File: src/rtl/fft_consts.sv
// Shared FFT constants and types; also carries the AGU stage width and FSM state type.
package fft_consts;

  localparam int unsigned N          = 8;
  localparam int unsigned N_LOG2     = $clog2(N);
  localparam int unsigned DW         = 16;
  localparam int unsigned DW_COMPLEX = 2 * DW;

  typedef struct packed {
    logic signed [DW-1:0] re;
    logic signed [DW-1:0] im;
  } complex_t;

  localparam int unsigned STG_W = (N_LOG2 > 1) ? $clog2(N_LOG2) : 1;
  localparam int unsigned K_W   = (N_LOG2 > 1) ? N_LOG2 - 1 : 1;
  localparam int unsigned TW_W  = (N_LOG2 > 1) ? N_LOG2 - 1 : 1;

  typedef enum logic [1:0] {
    IDLE  = 2'd0,
    RUN   = 2'd1,
    DRAIN = 2'd2,
    DONE  = 2'd3
  } agu_state_t;

endpackage

File: src/rtl/fft_agu_ctrl_if.sv
// Butterfly command channel between the AGU (master) and the FFT datapath (slave).
interface fft_agu_ctrl_if;

  logic                               bf_valid;
  logic                               bf_ready;
  logic [fft_consts::N_LOG2-1:0]      idx_a;
  logic [fft_consts::N_LOG2-1:0]      idx_b;
  logic [fft_consts::TW_W-1:0]        tw_addr;
  logic [fft_consts::STG_W-1:0]       stage;
  logic                               last_bf;

  modport master (
    output bf_valid, idx_a, idx_b, tw_addr, stage, last_bf,
    input  bf_ready
  );

  modport slave (
    input  bf_valid, idx_a, idx_b, tw_addr, stage, last_bf,
    output bf_ready
  );

endinterface

File: src/rtl/fft_agu_idx.sv
// Combinational butterfly index mapping: (k, stage) -> operand indices and twiddle address.
module fft_agu_idx
  import fft_consts::*;
(
  input  logic [K_W-1:0]    k_i,
  input  logic [STG_W-1:0]  stage_i,
  output logic [N_LOG2-1:0] idx_a_o,
  output logic [N_LOG2-1:0] idx_b_o,
  output logic [TW_W-1:0]   tw_addr_o
);

  logic [N_LOG2-1:0] kx;
  logic [N_LOG2-1:0] half;
  logic [N_LOG2-1:0] pos;
  logic [N_LOG2-1:0] grp;
  logic [N_LOG2-1:0] idx_a;
  logic [STG_W-1:0]  tw_sh;

  // Group index is shifted by stage+1 in two steps so the shift amount never overflows STG_W.
  always_comb begin
    kx        = N_LOG2'(k_i);
    half      = N_LOG2'(1) << stage_i;
    pos       = kx & (half - N_LOG2'(1));
    grp       = kx >> stage_i;
    idx_a     = ((grp << 1) << stage_i) | pos;
    tw_sh     = STG_W'(N_LOG2 - 1) - stage_i;
    idx_a_o   = idx_a;
    idx_b_o   = idx_a | half;
    tw_addr_o = TW_W'(pos << tw_sh);
  end

endmodule

File: src/rtl/fft_agu_ctrl.sv
// FFT address-generation controller: walks stages x butterflies with inter-stage drain gaps.
// Optional FFT_AGU_INVERSE_EN adds the inverse input and tw_conj output for IFFT operation.
module fft_agu_ctrl
  import fft_consts::*;
#(
  parameter int unsigned DRAIN_CYCLES = 4
) (
  input  logic clk,
  input  logic rst,
  input  logic start,
`ifdef FFT_AGU_INVERSE_EN
  input  logic inverse,
  output logic tw_conj,
`endif
  output logic busy,
  output logic done,
  fft_agu_ctrl_if.master bf
);

  localparam int unsigned CNT_W = (DRAIN_CYCLES > 1) ? $clog2(DRAIN_CYCLES) : 1;
  localparam logic [K_W-1:0]   K_LAST   = K_W'(N / 2 - 1);
  localparam logic [STG_W-1:0] STG_LAST = STG_W'(N_LOG2 - 1);

  agu_state_t         state_q, state_d;
  logic [K_W-1:0]     k_q, k_d;
  logic [STG_W-1:0]   stage_q, stage_d;
  logic [CNT_W-1:0]   cnt_q, cnt_d;
  logic               valid_q, valid_d;
  logic               busy_q, busy_d;
  logic               done_q, done_d;
  logic               last_q, last_d;
  logic [N_LOG2-1:0]  idx_a_q, idx_a_d, idx_b_q, idx_b_d;
  logic [TW_W-1:0]    tw_q, tw_d;
  logic [N_LOG2-1:0]  idx_a_c, idx_b_c;
  logic [TW_W-1:0]    tw_c;
  logic               hs_c;

  assign hs_c = valid_q & bf.bf_ready;

  // Indices are computed from the next (k, stage) so they land in the same cycle as bf_valid.
  fft_agu_idx u_idx (
    .k_i       (k_d),
    .stage_i   (stage_d),
    .idx_a_o   (idx_a_c),
    .idx_b_o   (idx_b_c),
    .tw_addr_o (tw_c)
  );

  always_comb begin
    state_d = state_q;
    k_d     = k_q;
    stage_d = stage_q;
    cnt_d   = cnt_q;
    unique case (state_q)
      IDLE: begin
        if (start) begin
          state_d = RUN;
          k_d     = '0;
          stage_d = '0;
        end
      end
      RUN: begin
        if (hs_c) begin
          if (k_q == K_LAST) begin
            state_d = DRAIN;
            cnt_d   = CNT_W'(DRAIN_CYCLES - 1);
          end else begin
            k_d = k_q + K_W'(1);
          end
        end
      end
      DRAIN: begin
        if (cnt_q == '0) begin
          if (stage_q == STG_LAST) begin
            state_d = DONE;
          end else begin
            state_d = RUN;
            stage_d = stage_q + STG_W'(1);
            k_d     = '0;
          end
        end else begin
          cnt_d = cnt_q - CNT_W'(1);
        end
      end
      DONE: begin
        state_d = IDLE;
        k_d     = '0;
        stage_d = '0;
      end
      default: state_d = IDLE;
    endcase

    valid_d = (state_d == RUN);
    busy_d  = (state_d == RUN) || (state_d == DRAIN);
    done_d  = (state_d == DONE);
    last_d  = (state_d == RUN) && (k_d == K_LAST);
    idx_a_d = valid_d ? idx_a_c : '0;
    idx_b_d = valid_d ? idx_b_c : '0;
    tw_d    = valid_d ? tw_c    : '0;
  end

  always_ff @(posedge clk) begin
    if (rst) begin
      state_q <= IDLE;
      k_q     <= '0;
      stage_q <= '0;
      cnt_q   <= '0;
      valid_q <= 1'b0;
      busy_q  <= 1'b0;
      done_q  <= 1'b0;
      last_q  <= 1'b0;
      idx_a_q <= '0;
      idx_b_q <= '0;
      tw_q    <= '0;
    end else begin
      state_q <= state_d;
      k_q     <= k_d;
      stage_q <= stage_d;
      cnt_q   <= cnt_d;
      valid_q <= valid_d;
      busy_q  <= busy_d;
      done_q  <= done_d;
      last_q  <= last_d;
      idx_a_q <= idx_a_d;
      idx_b_q <= idx_b_d;
      tw_q    <= tw_d;
    end
  end

`ifdef FFT_AGU_INVERSE_EN
  logic conj_q, conj_d;

  // Direction is latched at start acceptance and held for the whole transform.
  always_comb begin
    conj_d = conj_q;
    if ((state_q == IDLE) && start) conj_d = inverse;
  end

  always_ff @(posedge clk) begin
    if (rst) conj_q <= 1'b0;
    else     conj_q <= conj_d;
  end

  assign tw_conj = conj_q;
`endif

  assign busy        = busy_q;
  assign done        = done_q;
  assign bf.bf_valid = valid_q;
  assign bf.idx_a    = idx_a_q;
  assign bf.idx_b    = idx_b_q;
  assign bf.tw_addr  = tw_q;
  assign bf.stage    = stage_q;
  assign bf.last_bf  = last_q;

endmodule

File: src/flat_wrapper.sv
// flat-port wrapper written by rule: the top's interface ports become plain ports
module fft_agu_ctrl_flat import fft_consts::*;
#(
  parameter int unsigned DRAIN_CYCLES = 4
)
  (clk, rst, start, busy, done, bf_bf_valid, bf_idx_a, bf_idx_b, bf_tw_addr, bf_stage, bf_last_bf, bf_bf_ready);
  fft_agu_ctrl_if bf_i ();
  input  logic clk;
  input  logic rst;
  input  logic start;
  output logic busy;
  output logic done;
  output wire logic [$bits(bf_i.bf_valid)-1:0] bf_bf_valid;
  output wire logic [$bits(bf_i.idx_a)-1:0] bf_idx_a;
  output wire logic [$bits(bf_i.idx_b)-1:0] bf_idx_b;
  output wire logic [$bits(bf_i.tw_addr)-1:0] bf_tw_addr;
  output wire logic [$bits(bf_i.stage)-1:0] bf_stage;
  output wire logic [$bits(bf_i.last_bf)-1:0] bf_last_bf;
  input wire logic [$bits(bf_i.bf_ready)-1:0] bf_bf_ready;
  assign bf_bf_valid = bf_i.bf_valid;
  assign bf_idx_a = bf_i.idx_a;
  assign bf_idx_b = bf_i.idx_b;
  assign bf_tw_addr = bf_i.tw_addr;
  assign bf_stage = bf_i.stage;
  assign bf_last_bf = bf_i.last_bf;
  assign bf_i.bf_ready = bf_bf_ready;
  fft_agu_ctrl #(.DRAIN_CYCLES(DRAIN_CYCLES)) u_core (.clk(clk), .rst(rst), .start(start), .busy(busy), .done(done), .bf(bf_i));
endmodule
File: config.mk
export PLATFORM = ihp-sg13g2
export DESIGN_NAME = fft_agu_ctrl_flat
export DESIGN_NICKNAME = d
export VERILOG_FILES = /design/src/rtl/fft_consts.sv /design/src/rtl/fft_agu_ctrl_if.sv /design/src/rtl/fft_agu_idx.sv /design/src/rtl/fft_agu_ctrl.sv /design/src/flat_wrapper.sv
export SDC_FILE = /design/constraint.sdc
export NUM_CORES = 1
export LEC_CHECK = 0
export ABC_AREA = 1
export BUFFER_PORTS_ARGS = -buffer_cell sg13g2_buf_2
export CELL_PAD_IN_SITES_DETAIL_PLACEMENT = 0
export CELL_PAD_IN_SITES_GLOBAL_PLACEMENT = 1
export CORE_MARGIN = 35
export CORE_UTILIZATION = 45
export CTS_CLUSTER_DIAMETER = 120
export DETAILED_ROUTE_END_ITERATION = 7
export PLACE_DENSITY = 0.92
export SETUP_SLACK_MARGIN = 0.3
export SLEW_MARGIN = 10
export SYNTH_ARGS = -nofsm -noshare
export SYNTH_HDL_FRONTEND = slang
export SYNTH_SLANG_ARGS = --single-unit
File: constraint.sdc
create_clock -name clk -period 3.5 [get_ports clk]
set_clock_uncertainty 0.15 [all_clocks]
set_input_delay 0 -clock clk [delete_from_list [all_inputs] [get_ports clk]]
set_output_delay 0 -clock clk [all_outputs]
set_load 0.03 [all_outputs]
== Word-level counts from Yosys, hierarchy flattened ==
Index checks and enable logic that the tools add are counted.

* Output and inout port bits: 14
* Input bits: 4
* Flip-flop bits (word level): 20
* Logic and storage cells: 64

* Add/sub/neg operators: 5
* Bitwise logic cells: 5
* Reductions and logical operators: 7
* Shifts and indexed selects: 4
* Multiplexer cells: 20
* Equality and inequality tests: 12

{| class="wikitable"
|+ Operator list
! cell !! count
|-
| 2-bit 2-to-1 mux || 16
|-
| 2-bit case mux with 4 select lines || 2
|-
| 2-bit == test, second input constant || 7
|-
| 3-bit OR || 2
|-
| 2-bit case mux with 3 select lines || 1
|-
| 2-bit by 1-bit adder with 2-bit output, second input constant || 2
|-
| 2-bit by 1-bit == test with 1-bit output, second input constant || 2
|-
| 2-bit zero test || 2
|-
| 2-bit by 1-bit != test with 1-bit output, second input constant || 2
|-
| 2-bit case mux with 2 select lines || 1
|-
| 4-bit AND reduction || 1
|-
| 2-bit by 3-bit AND with 3-bit output || 1
|-
| 1-bit by 2-bit left shift with 3-bit output, first input constant || 1
|-
| 3-bit by 2-bit left shift with 2-bit output || 1
|-
| 3-bit by 2-bit left shift with 3-bit output || 1
|-
| 3-bit by 1-bit subtractor with 3-bit output, second input constant || 1
|-
| 2-bit != test, second input constant || 1
|-
| 2-bit nonzero test || 1
|-
| 2-bit OR reduction || 1
|-
| 2-bit by 2-bit right shift with 2-bit output || 1
|-
| 2-bit by 1-bit subtractor with 2-bit output, second input constant || 1
|-
| 2-bit subtractor, first input constant || 1
|-
| 1-bit AND || 1
|-
| 1-bit logical AND || 1
|-
| other kinds (2) || 2
|}

== Longest topological paths before layout ==
Gate-level depths: netlist (run 1).

* Depth after elaboration: 9
* Mapped depth: 11

== Cells and area by module ==
Synthesis (run 1) repeated with hierarchy kept, for this count alone.

* Cells, all modules: 114
* Area, all modules: 1,818.0 sq um

{| class="wikitable"
|+ Modules (own cells, without submodules)
! module !! area each (sq um) !! sequential area each (sq um) !! cells each !! times used
|-
| fft_agu_ctrl || 1,669.2 || 979.8 || 96 || 1
|-
| fft_agu_idx || 148.8 || 0.0 || 18 || 1
|}

== Worst setup path before layout (run 1) ==
Ideal clock, no wire load.

* Path type: flip-flop to flip-flop
* Start point: register u_core.valid_q, in the netlist u_core.bf.bf_valid
* End point: register u_core.idx_b_q[1], in the netlist u_core.bf.idx_b[1]
* Path slack: 2,361 ps
* Setup time: 126 ps
* Cell stages (with the launch flop): 10
* Arrival: 863 ps
* Cell sequence: dfrbpq_1 nand2_1 nor2b_1 nand2_1 nand2_1 nand2_2 nand3_1 inv_2 nand2b_1 nand3_1

* Longest elaborated chain between the ends: 7
* Elaborated cells on any way between the ends: 13

{| class="wikitable"
|+ RTL lines
! element !! line !! RTL
|-
| start: declaration || fft_agu_ctrl.sv:28 || <nowiki>logic valid_q, valid_d;</nowiki>
|-
| start signal: assignment || fft_agu_ctrl.sv:120 || <nowiki>valid_q <= valid_d;</nowiki>
|-
| 1-bit AND * || fft_agu_ctrl.sv:38 || <nowiki>assign hs_c = valid_q & bf.bf_ready;</nowiki>
|-
| 2-bit 2-to-1 mux || fft_agu_ctrl.sv:63 || <nowiki>if (hs_c) begin</nowiki>
|-
| 2-bit case mux with 4 select lines || fft_agu_ctrl.sv:54 || <nowiki>unique case (state_q)</nowiki>
|-
| 2-bit by 2-bit right shift with 2-bit output || fft_agu_idx.sv:24 || <nowiki>grp = kx >> stage_i;</nowiki>
|-
| 3-bit by 2-bit left shift with 3-bit output || fft_agu_idx.sv:25 || <nowiki>idx_a = ((grp << 1) << stage_i) | pos;</nowiki>
|-
| 3-bit OR || fft_agu_idx.sv:25 ||
|-
| 3-bit OR || fft_agu_idx.sv:28 || <nowiki>idx_b_o = idx_a | half;</nowiki>
|-
| end signal: assignment || fft_agu_ctrl.sv:125 || <nowiki>idx_b_q <= idx_b_d;</nowiki>
|-
| end: declaration || fft_agu_ctrl.sv:32 || <nowiki>logic [N_LOG2-1:0] idx_a_q, idx_a_d, idx_b_q, idx_b_d;</nowiki>
|}

Every way passes the cells marked *; elsewhere a longest branch is shown, timed or not.
A chain may end at the register's enable or synchronous reset.

== Final worst setup path (run 1) ==
* Start point: register u_core.state_q[1]
* End point: register u_core.tw_q[1], in the netlist u_core.bf.tw_addr[1]

* Longest elaborated chain between the ends: 6
* Elaborated cells on any way between the ends: 19

{| class="wikitable"
|+ RTL lines
! element !! line !! RTL
|-
| start: declaration || fft_agu_ctrl.sv:24 || <nowiki>agu_state_t state_q, state_d;</nowiki>
|-
| start signal: assignment || fft_agu_ctrl.sv:116 || <nowiki>state_q <= state_d;</nowiki>
|-
| 2-bit == test, or another cell as far along || fft_agu_ctrl.sv:54 ||
|-
| 2-bit case mux with 3 select lines or 2-bit 2-to-1 mux (tied branches) || fft_agu_ctrl.sv:54, fft_agu_ctrl.sv:63 ||
|-
| 1-bit by 2-bit left shift with 3-bit output or 2-bit case mux with 4 select lines (tied branches) || fft_agu_idx.sv:22, fft_agu_ctrl.sv:54 ||
|-
| 3-bit by 1-bit subtractor with 3-bit output or 2-bit by 1-bit == test with 1-bit output (tied branches) || fft_agu_idx.sv:23, fft_agu_ctrl.sv:93 ||
|-
| 2-bit by 3-bit AND with 3-bit output or 1-bit inverter (tied branches) || -- ||
|-
| 3-bit by 2-bit left shift with 2-bit output or 2-bit OR reduction (tied branches) || -- ||
|-
| end signal: assignment || fft_agu_ctrl.sv:126 || <nowiki>tw_q <= tw_d;</nowiki>
|-
| end: declaration || fft_agu_ctrl.sv:33 || <nowiki>logic [TW_W-1:0] tw_q, tw_d;</nowiki>
|}

Parallel ways exist; a longest one is shown, timed or not.

==> qor.txt, run 1 <==
Max Slew Vio Count: 0
Setup crit start kind: register
Slew headroom: 90.9%
Worst vdd ir: 2.32 mV
Sw Ratio: 14.7%
Pwr/cell area: 194 nW/µm²
DIE AREA: 17,500 µm²
CTS buffer count: 5
# nets final: 163
Vias/cell: 4.89
Highest clock rate: 0.761 GHz
Num rows: 15
H-tree Lvls: 2
Hold Fails Final Rpt: 0
CP Max Fanout: 6
Gpl congestion: 0.487
Post-synthesis xor/xnor area fraction: 0%
Multiplexer area fraction after synthesis: 0%
GRT overflow: 0
Final period utilization: 37.6%
Post-route DRC: 0
Yosys cell types: 18
Setup CP Type: reg2reg
FILL cells: 195
Post-DP HPWL: 2550 µm
Initial Utilization: 49.6%
Yosys warns: 1
ANT nets after route: 0
Global-route wire length before repair: 4730 µm
Reg clk slew, reported paths: 0.06 ns
Worst-case reg-to-reg path depth: 8
Logic pwr share: 5.6%
Total Neg Setup Slack: 0 ns
Clock Path Buffers: 2
Simple-Gate Fraction of Synth Area: 30.1%
Area Overhead vs Synth: 20.3%
Worst skew pair latency: 0.18 ns
Outcome: completed
Crit path DAT: 1.23 ns
Horiz. Die Dim: 132 µm
Post-DR wirelength/cell: 19.3 µm
Placeable Area: 3510 µm²
Initial antenna violation count: 0
Worst Setup End Kind: register
Setup violators final: 0
Port Buffers: 17
Vias in the first global route: 798
Max-cap violations: 0
Slew @ Worst Pin: 0.227 ns
Total internal power: 0.347 mW
# clock sinks: 20
Vias: 768
Share of cells above drive strength 1: 23.6%
Largest net degree at the start of global routing: 9
Mean post-synth cell area: 15.1 µm²
Min Tclk post-route: 1.31 ns
Root Driver: buf_2
Reg power frac: 77.0%
WHS: 0.0347 ns
Post-Route WL: 3030 µm
Max-fanout violation count: 0
Register area share after synthesis: 56.3%
Clock share of power: 17.5%
Switching power: 0.0599 mW
Die Height: 132 µm
Final core occ: 59.7%
IO Pins: 18
Min-Delay Path Class: in2reg
Compound-Gate Fraction of Synth Area: 7.29%
Drt first pass iters: 4
Post-Syn Instances: 115
Largest family of logic cells by synthesized area: simple AND/OR/NAND/NOR gates
GRT Total Usage: 2.47%
Worst hold stages: 5
# Taps: 0
Leakage: 96.3 nW
Synth Cell Area: 1740 µm²
Iter 0 DRT Violations: 23
Seq cells post-synth: 20
Reg2Reg Setup Slack: 2.19 ns
RSZ-0062 raised after global routing: no
CTS tree: built
Antenna diodes: 0
CP required: 3.41 ns
-- power groups by stage --
stage | clock network (mW) | logic, mW | registers (mW)
floorplan | 0 | 0.0117 | 0.321
finish | 0.0713 | 0.0226 | 0.314
CTS | 0.0752 | 0.0227 | 0.313
global placement | 0 | 0.0216 | 0.318
detailed placement | 0 | 0.0219 | 0.318
global route | 0.0832 | 0.0255 | 0.313
-- kinds of logic (layout without fill, tap and decap cells) --
| kind of cell | count (synthesis) | after routing |
|---|---|---|
| compound gates | 13 | 13 |
| buf+inv | 17 | 40 |
| other cells | 1 | 20 |
| simple gates | 64 | 64 |
| flops | 20 | 20 |
-- registers in the layout (all words and copies together) (netlist names) --
name / count
u_core.bf.bf_valid: 1
u_core.bf.idx_a: 3
u_core.bf.idx_b: 3
u_core.bf.last_bf: 1
u_core.bf.stage: 2
u_core.bf.tw_addr: 2
u_core.busy: 1
u_core.cnt_q: 2
u_core.done: 1
u_core.k_q: 2
u_core.state_q: 2
-- stage by stage --
step | instances | setup slack [ns] | cell area [µm²] | total power [mW]
CTS | 157 | 2.20 | 2100 | 0.411
global route | 157 | 2.08 | 2100 | 0.422
detailed placement | 151 | 2.22 | 2030 | 0.340
finish | 157 | 2.19 | 2100 | 0.407
global placement | 151 | 2.22 | 2030 | 0.340
floorplan | 134 | 2.36 | 1880 | 0.333
-- layout make-up --
| cell class | count | area [µm²] | share of cell area (%) |
|---|---|---|---|
| clock buffer | 5 | 45.4 | 2.16 |
| sequential | 20 | 980 | 46.8 |
| multi-input combinational | 77 | 651 | 31.1 |
| tie | 20 | 145 | 6.93 |
| inverter | 17 | 103 | 4.94 |
| timing repair buffer | 18 | 171 | 8.14 |
-- Yosys cell counts (all sizes together) --
cell | number | share of area [%]
tiehi | 1 | 0.42
a21oi | 7 | 4.0
o21ai | 5 | 2.6
inv | 17 | 5.9
nor2b | 3 | 1.6
nand2 | 30 | 14
a21o | 1 | 0.73
nor3 | 2 | 1.0
dfrbpq | 20 | 56
nand3 | 3 | 1.6
nand2b | 3 | 1.6
nor2 | 22 | 10
nand4 | 1 | 0.63
-- critical path: stages, from the launching register on --
cell	delay (ns)
dfrbpq_1	0.26
nand2_2	0.11
nor2_2	0.08
nor2_1	0.05
nand2_2	0.05
nand3_1	0.20
inv_2	0.12
nand2_2	0.10
a21oi_2	0.08
-- final timing paths --
kind	from	to
max	u_core.state_q[1]	u_core.bf.tw_addr[1]
min	bf_bf_ready	u_core.k_q[0]
max reg2reg	u_core.state_q[1]	u_core.bf.tw_addr[1]
min reg2reg	u_core.cnt_q[1]	u_core.cnt_q[1]
-- placed cells by master (no fill, tap or decap) --
cell type       n
dfrbpq_1       20
a21o_1          1
inv_4           1
nand2b_1        3
nor3_1          2
o21ai_1         5
a21oi_1         6
nor2_2          5
inv_2           3
nor2b_1         3
a21oi_2         1
tiehi          20
buf_2          22
nor2_1         17
nand3_1         3
nand4_1         1
nand2_1        25
dlygate4sd3_1   1
inv_1          13
nand2_2         5
-- what timing repair did --
item / CTS / global route
hold endpoints to repair: 10 / 0
hold buffers: 1 / 0
setup buffers: 0 / 0
resized for setup: 0 / 0
-- routing by layer --
layer	share of wire, %	wire [µm]	vias to the layer above	track usage (%)
Metal5	0	0	-	0
Metal3	44	1340	14	4.25
Metal4	2.0	62	0	0
Metal1	-	-	432	-
Metal2	54	1630	322	5.79
Power figures use the tool's default switching activity.
==> run 2: changes to the inputs <==
--- a/config.mk
+++ b/config.mk
@@ -10,10 +10,10 @@
 export CELL_PAD_IN_SITES_DETAIL_PLACEMENT = 0
 export CELL_PAD_IN_SITES_GLOBAL_PLACEMENT = 1
 export CORE_MARGIN = 35
-export CORE_UTILIZATION = 45
+export CORE_UTILIZATION = 42
 export CTS_CLUSTER_DIAMETER = 120
 export DETAILED_ROUTE_END_ITERATION = 7
-export PLACE_DENSITY = 0.92
+export PLACE_DENSITY = 0.87
 export SETUP_SLACK_MARGIN = 0.3
 export SLEW_MARGIN = 10
 export SYNTH_ARGS = -nofsm -noshare
==> constraint.sdc (replaced) <==
create_clock -name clk -period 1.3 [get_ports clk]
set_clock_uncertainty 0.15 [all_clocks]
set_input_delay 0 -clock clk [delete_from_list [all_inputs] [get_ports clk]]
set_output_delay 0 -clock clk [all_outputs]
set_load 0.03 [all_outputs]
==> run 2 against run 1 <==
Effect of this change:
- final cell count rose by 18%
- global-route usage rose by 0.23 points
- sequential power rose to 2.7 times the previous value
- count of clock-buffer cells in the layout rose by 3
- fmax rose by 8.1%
- register-to-register slack got worse by 2.1 ns
- cell area rose by 20%
- flip-flop and latch count did not move
- sequential share of layout area fell by 7.2 points
- first-iteration DRC count rose by 120%
- largest power group unchanged
- highest routed layer unchanged
==> qor.txt, run 2 (synthesis results as in run 1) <==
Reg2reg start: u_core.state_q[1] (unchanged)
# Taps: 0 (unchanged)
Min-Delay Path Class: in2reg (unchanged)
Switching power: 0.188 mW (was 0.0599 mW)
Slew @ Worst Pin: 0.197 ns (was 0.227 ns)
Worst Setup End Kind: register (unchanged)
Leakage: 100 nW (was 96.3 nW)
Horiz. Die Dim: 134 µm (was 132 µm)
Root Driver: buf_2 (unchanged)
Clock share of power: 19.9% (was 17.5%)
H-tree Lvls: 2 (unchanged)
DP Cell Count: 151 (unchanged)
IO Pins: 18 (unchanged)
Die Height: 134 µm (was 132 µm)
Top Metal Used: Metal4 (unchanged)
Vias: 877 (was 768)
Drt first pass iters: 4 (unchanged)
Hold Fails Final Rpt: 0 (unchanged)
ANT nets after route: 0 (unchanged)
Global-route wire length before repair: 5270 µm (was 4730 µm)
Gpl congestion: 0.493 (was 0.487)
# clock sinks: 20 (unchanged)
DIE AREA: 18,100 µm² (was 17,500 µm²)
Max Slew Vio Count: 0 (unchanged)
HP Start: bf_bf_ready (unchanged)
Post-Route WL: 3610 µm (was 3030 µm)
Area Overhead vs Synth: 44.1% (was 20.3%)
Logic pwr share: 7.7% (was 5.6%)
Metal4 WL: 87 µm (was 62 µm)
Vias in the first global route: 884 (was 798)
CTS tree: built (unchanged)
Largest net degree at the start of global routing: 8 (was 9)
Placeable Area: 3890 µm² (was 3510 µm²)
CP required: 1.22 ns (was 3.41 ns)
Vias/cell: 4.72 (was 4.89)
Max-fanout violation count: 0 (unchanged)
Most common library cell in the layout ignoring fill and taps: buf_2 (was nand2_1)
GRT Total Usage: 2.71% (was 2.47%)
Num rows: 16 (was 15)
RSZ-0062 raised after global routing: yes (was no)
Initial antenna violation count: 0 (unchanged)
GRT overflow: 0 (unchanged)
Setup violators final: 0 (unchanged)
Total Neg Setup Slack: 0 ns (unchanged)
Reg clk slew, reported paths: 0.06 ns (about the same)
CP Max Fanout: 5 (was 6)
Clock Path Buffers: 2 (unchanged)
Setup crit start kind: register (unchanged)
Post-route insts no fill: 186 (was 157)
Sw Ratio: 16.1% (was 14.7%)
Commonest cells after routing, fill and taps aside: 28 x buf_2, 20 x nand2_2, 20 x tiehi (was 25 x nand2_1, 22 x buf_2, 20 x dfrbpq_1, 20 x tiehi, 17 x nor2_1)
Initial Utilization: 44.8% (was 49.6%)
Critical Path Start: u_core.state_q[1] (unchanged)
Setup CP Type: reg2reg (unchanged)
Share of cells above drive strength 1: 47.8% (was 23.6%)
Post-DP HPWL: 2470 µm (was 2550 µm)
Total internal power: 0.979 mW (was 0.347 mW)
CTS buffer count: 5 (unchanged)
Max-cap violations: 0 (unchanged)
Metal2 WL: 2100 µm (was 1630 µm)
Slew headroom: 92.1% (was 90.9%)
Port Buffers: 17 (unchanged)
Post-DR wirelength/cell: 19.4 µm (was 19.3 µm)
# nets final: 189 (was 163)
FILL cells: 205 (was 195)
Outcome: completed (unchanged)
Min Tclk post-route: 1.22 ns (was 1.31 ns)
Post-route DRC: 0 (unchanged)
Final period utilization: 93.6% (was 37.6%)
Crit path DAT: 1.14 ns (was 1.23 ns)
Metal3 WL post-DR: 1420 µm (was 1340 µm)
Worst vdd ir: 2.45 mV (was 2.32 mV)
Highest clock rate: 0.822 GHz (was 0.761 GHz)
Worst skew pair latency: 0.19 ns (was 0.18 ns)
Pwr/cell area: 465 nW/µm² (was 194 nW/µm²)
Iter 0 DRT Violations: 50 (was 23)
Reg power frac: 72.4% (was 77.0%)
Antenna diodes: 0 (unchanged)
run 2: cell count changes in the layout (fill, tap and decap cells not counted), moves of 3 or more:
cell	delta
buf_1	+19
buf_2	+6
dfrbpq_1	-7
dfrbpq_2	+7
inv_1	-4
inv_2	+3
nand2_1	-15
nand2_2	+15
nor2_1	-11
nor2_2	+11
nor2b_1	-3
nor2b_2	+3
run 2: routing by layer:
layer	track usage [%]	up-vias
Metal3	3.98	15
Metal1	-	487
Metal5	0	-
Metal2	7.19	375
Metal4	0	0
run 2: path summary, 6_finish.rpt:
kind                                           end  slack (ns)  cells after the start
worst max register to register  u_core.bf.idx_b[1]        0.08                      9
worst max-delay path            u_core.bf.idx_b[1]        0.08                      9
worst min register to register     u_core.cnt_q[1]        0.18                      2
worst min-delay path                 u_core.k_q[1]        0.02                      7
run 2: worst max-delay path: stages, from the launching register on:
cell and delay, ns:
dfrbpq_2 0.22, buf_1 0.08, nor2_2 0.10, nand2_2 0.08, nand2_2 0.04, nand3_1 0.07, buf_4 0.11, nor2_2 0.10
nand2_2 0.09, nand3_1 0.06
run 2: what timing repair did:
item                                    in CTS  in global routing
gates resized for setup                     25                 14
pin swaps                                   13                 12
endpoints found under the setup margin      14                 18
hold buffers                                 3                  0
endpoints found under the hold margin       10                  0
setup buffers                               18                  6
gates cloned                                 0                  0
run 2: per-stage QoR:
step	total power, mW	util [%]	hold slack, ns	setup slack (ns)	instance area, µm²
after floorplan	0.901	-	-0.0973	0.247	1910
after global placement	0.920	53.0	0.0422	0.0702	2060
after detailed placement	0.920	53.0	0.0476	0.0778	2060
after CTS	1.17	62.2	0.00523	0.149	2420
after global routing	1.21	64.5	0.0218	0.00581	2510
final	1.17	64.5	0.0214	0.0837	2510
run 2: cell type report:
| cell class | instances | area (µm²) | share of cell area, % |
|---|---|---|---|
| clock buffers | 8 | 67.1 | 2.68 |
| inverters | 17 | 122 | 4.84 |
| multi-input cells | 77 | 780 | 31.1 |
| flip-flops and latches | 20 | 992 | 39.6 |
| tie cells | 20 | 145 | 5.78 |
| repair buffers | 44 | 403 | 16.1 |
run 2: power groups by stage:
stage | logic [mW] | registers, mW | clock network, mW
floorplan | 0.0332 | 0.868 | 0
global placement | 0.0598 | 0.860 | 0
detailed placement | 0.0606 | 0.860 | 0
CTS | 0.0833 | 0.844 | 0.242
global route | 0.0979 | 0.843 | 0.267
finish | 0.0894 | 0.845 | 0.232
==> run 3: changes to the inputs <==
--- a/config.mk
+++ b/config.mk
@@ -5,12 +5,11 @@
 export SDC_FILE = /design/constraint.sdc
 export NUM_CORES = 1
 export LEC_CHECK = 0
-export ABC_AREA = 1
 export BUFFER_PORTS_ARGS = -buffer_cell sg13g2_buf_2
 export CELL_PAD_IN_SITES_DETAIL_PLACEMENT = 0
 export CELL_PAD_IN_SITES_GLOBAL_PLACEMENT = 1
 export CORE_MARGIN = 35
-export CORE_UTILIZATION = 42
+export CORE_UTILIZATION = 43
 export CTS_CLUSTER_DIAMETER = 120
 export DETAILED_ROUTE_END_ITERATION = 7
 export PLACE_DENSITY = 0.87
==> run 3 against run 2 <==
Effect of this change:
- the run now ends with setup timing unresolved
- fmax down 8.7%
- die area down 1.5%
- critical path depth down 3
- combinational power down 13%
- hold slack better by 0.082 ns
- critical endpoint is now u_core.bf.last_bf
- non-clock buffer count up 15
- register-to-register slack worse by 0.12 ns
- highest routed layer is now Metal5
- critical path type unchanged
- setup slack worse by 0.12 ns
- routed wire length up 15%
- synthesized cell count down 9.6%
- total power down 0.73%
- flip-flop and latch count unchanged
==> qor.txt, run 3 <==
Outcome: finished with violations (was completed)
Failing checks: setup timing
Metal4 WL: 331 µm (was 87 µm)
Die Height: 133 µm (was 134 µm)
Final core occ: 65.1% (was 64.5%)
Yosys warns: 1 (unchanged)
Commonest cells after routing, fill and taps aside: 34 x buf_1, 32 x buf_2, 20 x tiehi (was 28 x buf_2, 20 x nand2_2, 20 x tiehi)
CTS tree: built (unchanged)
# Taps: 0 (unchanged)
DP Cell Count: 143 (was 151)
Total Neg Setup Slack: -0.164 ns (was 0 ns)
GRT Total Usage: 2.86% (was 2.71%)
Clock Path Buffers: 2 (unchanged)
Vias in the first global route: 911 (was 884)
Family with the most delay on the worst path: simple AND/OR/NAND/NOR gates (unchanged)
Last element of the critical path: u_core.bf.last_bf (was u_core.bf.idx_b[1])
Slowest cell delay on critical path: 0.24 ns (was 0.22 ns)
IO Pins: 18 (unchanged)
GRT overflow: 0 (unchanged)
Post-placement cell area: 2060 µm² (about the same)
Synth top area share: 56.7% (was 56.3%)
Global-route wire length before repair: 5620 µm (was 5270 µm)
Min Tclk post-route: 1.33 ns (was 1.22 ns)
Top FF cell, synth: dfrbpq_1 (unchanged)
Crit path DAT: 1.26 ns (was 1.14 ns)
Top cells by area, synth: dfrbpq_1 57%, nor2_1 6.3%, a21oi_1 6.3%, o21ai_1 5.2%, nor2b_1 3.7% (was dfrbpq_1 56%, nand2_1 10%, nor2_1 7.1%, inv_1 4.1%, nand2_2 3.1%)
# nets final: 192 (was 189)
Hold Fails Final Rpt: 0 (unchanged)
Critical path depth: 6 (was 9)
Post-DP HPWL: 2480 µm (was 2470 µm)
CP bufs+invs: 1 (was 2)
# clock sinks: 20 (unchanged)
Crit path cell chain: buf_1 > a21oi_1 > o21ai_1 > nand3_1 > nand2b_2 > nor2_1 (was buf_1 > nor2_2 > nand2_2 > nand2_2 > nand3_1 > buf_4 > nor2_2 > nand2_2 > nand3_1)
Area Overhead vs Synth: 44.2% (was 44.1%)
Initial antenna violation count: 0 (unchanged)
WHS: 0.103 ns (was 0.0214 ns)
Antenna diodes: 0 (unchanged)
DIE AREA: 17,800 µm² (was 18,100 µm²)
Fin worst setup slack: -0.0315 ns (was 0.0837 ns)
Num rows: 16 (unchanged)
Reg2reg start: u_core.state_q[1] (unchanged)
FILL cells: 210 (was 205)
Initial Utilization: 45.1% (was 44.8%)
Synth Cell Area: 1730 µm² (was 1740 µm²)
Most common library cell in the layout ignoring fill and taps: buf_1 (was buf_2)
Top Metal Used: Metal5 (was Metal4)
Post-route DRC: 0 (unchanged)
Setup crit start kind: register (unchanged)
Pwr/cell area: 465 nW/µm² (about the same)
Max-cap violations: 0 (unchanged)
Worst Setup End Kind: register (unchanged)
Seq cells post-synth: 20 (unchanged)
Post-synth top area cell: dfrbpq_1 (unchanged)
Highest clock rate: 0.751 GHz (was 0.822 GHz)
Worst vdd ir: 4.08 mV (was 2.45 mV)
H-tree Lvls: 2 (unchanged)
Worst skew pair latency: 0.19 ns (about the same)
RSZ-0062 raised after global routing: yes (unchanged)
Register area share after synthesis: 56.7% (was 56.3%)
Slew @ Worst Pin: 0.205 ns (was 0.197 ns)
Vias/cell: 5.17 (was 4.72)
Setup violators final: 9 (was 0)
Setup CP Type: reg2reg (unchanged)
Post-Syn Instances: 104 (was 115)
Most frequent cell after synthesis: dfrbpq_1 (was nand2_1)
Worst-case reg-to-reg path depth: 6 (was 9)
DP Worst Slack: 0.0949 ns (was 0.0778 ns)
Metal3 WL post-DR: 1540 µm (was 1420 µm)
Top cells by count, synth: 20 x dfrbpq_1, 15 x nor2_1, 12 x a21oi_1 (was 25 x nand2_1, 20 x dfrbpq_1, 17 x nor2_1)
Slowest cell on the critical path: dfrbpq_2 (unchanged)
Horiz. Die Dim: 133 µm (was 134 µm)
Worst r2r dst: u_core.bf.last_bf (was u_core.bf.idx_b[1])
Max-fanout violation count: 0 (unchanged)
Reg2Reg Setup Slack: -0.03 ns (was 0.08 ns)
Iter 0 DRT Violations: 75 (was 50)
Final instance area: 2490 µm² (was 2510 µm²)
Share of cells above drive strength 1: 30.7% (was 47.8%)
Mean post-synth cell area: 16.6 µm² (was 15.1 µm²)
Root Driver: buf_2 (unchanged)
Post-route insts no fill: 189 (was 186)
CTS buffer count: 5 (unchanged)
Gpl congestion: 0.471 (was 0.493)
CP required: 1.22 ns (about the same)
Post-Route WL: 4150 µm (was 3610 µm)
Placeable Area: 3830 µm² (was 3890 µm²)
Final period utilization: 102% (was 93.6%)
Min-Delay Path Class: in2reg (unchanged)
Port Buffers: 17 (unchanged)
ANT nets after route: 0 (unchanged)
Slew headroom: 91.8% (was 92.1%)
CP Max Fanout: 6 (was 5)
Drt first pass iters: 4 (unchanged)
Max Slew Vio Count: 0 (unchanged)
Reg clk slew, reported paths: 0.06 ns (about the same)
Post-DR wirelength/cell: 22.0 µm (was 19.4 µm)
Metal2 WL: 2260 µm (was 2100 µm)
Yosys cell types: 22 (was 18)
Largest net degree at the start of global routing: 9 (was 8)
Vias: 977 (was 877)
Critical Path Start: u_core.state_q[1] (unchanged)
Leakage: 94.0 nW (was 100 nW)
Tot Pwr: 1.16 mW (was 1.17 mW)
[run 3: cell count changes after synthesis, moves of 3 or more]
cell and change:
a21oi_1 +6, and2_1 +4, inv_1 -6, inv_2 -3, nand2_1 -21, nand2_2 -5
nor2_2 -4, nor2b_1 +4, o21ai_1 +5, or2_1 +3
[run 3: worst min-delay path, stage by stage]
cell and delay [ns]:
buf_2 0.06, nand2_2 0.05, o21ai_1 0.09, a21oi_2 0.08
nor2b_1 0.05, nor2_1 0.05
[run 3: worst min path at each step]
stage | startpoint | endpoint | slack, ns | cells past startpoint
after floorplan | rst | u_core.cnt_q[1] | -0.1 | 1
after global placement | rst | u_core.cnt_q[1] | 0.06 | 2
after detailed placement | rst | u_core.bf.stage[1] | 0.05 | 2
after CTS | bf_bf_ready | u_core.cnt_q[0] | 0.04 | 5
after global routing | bf_bf_ready | u_core.k_q[0] | 0.11 | 6
final | bf_bf_ready | u_core.k_q[0] | 0.10 | 6
[run 3: area by class of cell]
class	count	area [µm²]	area share, %
sequential	20	992	39.8
multi-input combinational	75	764	30.6
timing repair buffer	59	486	19.5
tie	20	145	5.82
clock buffer	8	67.1	2.69
inverter	7	38.1	1.53
[run 3: kinds of logic after synthesis]
kind of cell | share of synthesized area, %
simple gates | 24.0
compound gates | 15.8
buf+inv | 3.04
other cells | 0.420
flops | 56.7
[run 3: what timing repair did]
item | in CTS | in global routing
hold endpoints to repair | 10 | 0
setup endpoints to repair | 17 | 20
pin swaps | 15 | 14
setup buffers | 26 | 11
hold buffers | 1 | 0
gates cloned | 0 | 0
resized for setup | 9 | 13
[run 3: power breakdown]
| part | switching (mW) | internal, mW |
|---|---|---|
| registers | 0.00507 | 0.842 |
| logic | 0.0474 | 0.0304 |
| clock network | 0.131 | 0.102 |
[run 3: metal layers]
metal / vias up / global-route usage [%]
Metal5: - / 0
Metal4: 4 / 0.0757
Metal3: 48 / 4.17
Metal2: 409 / 7.55
Metal1: 516 / -
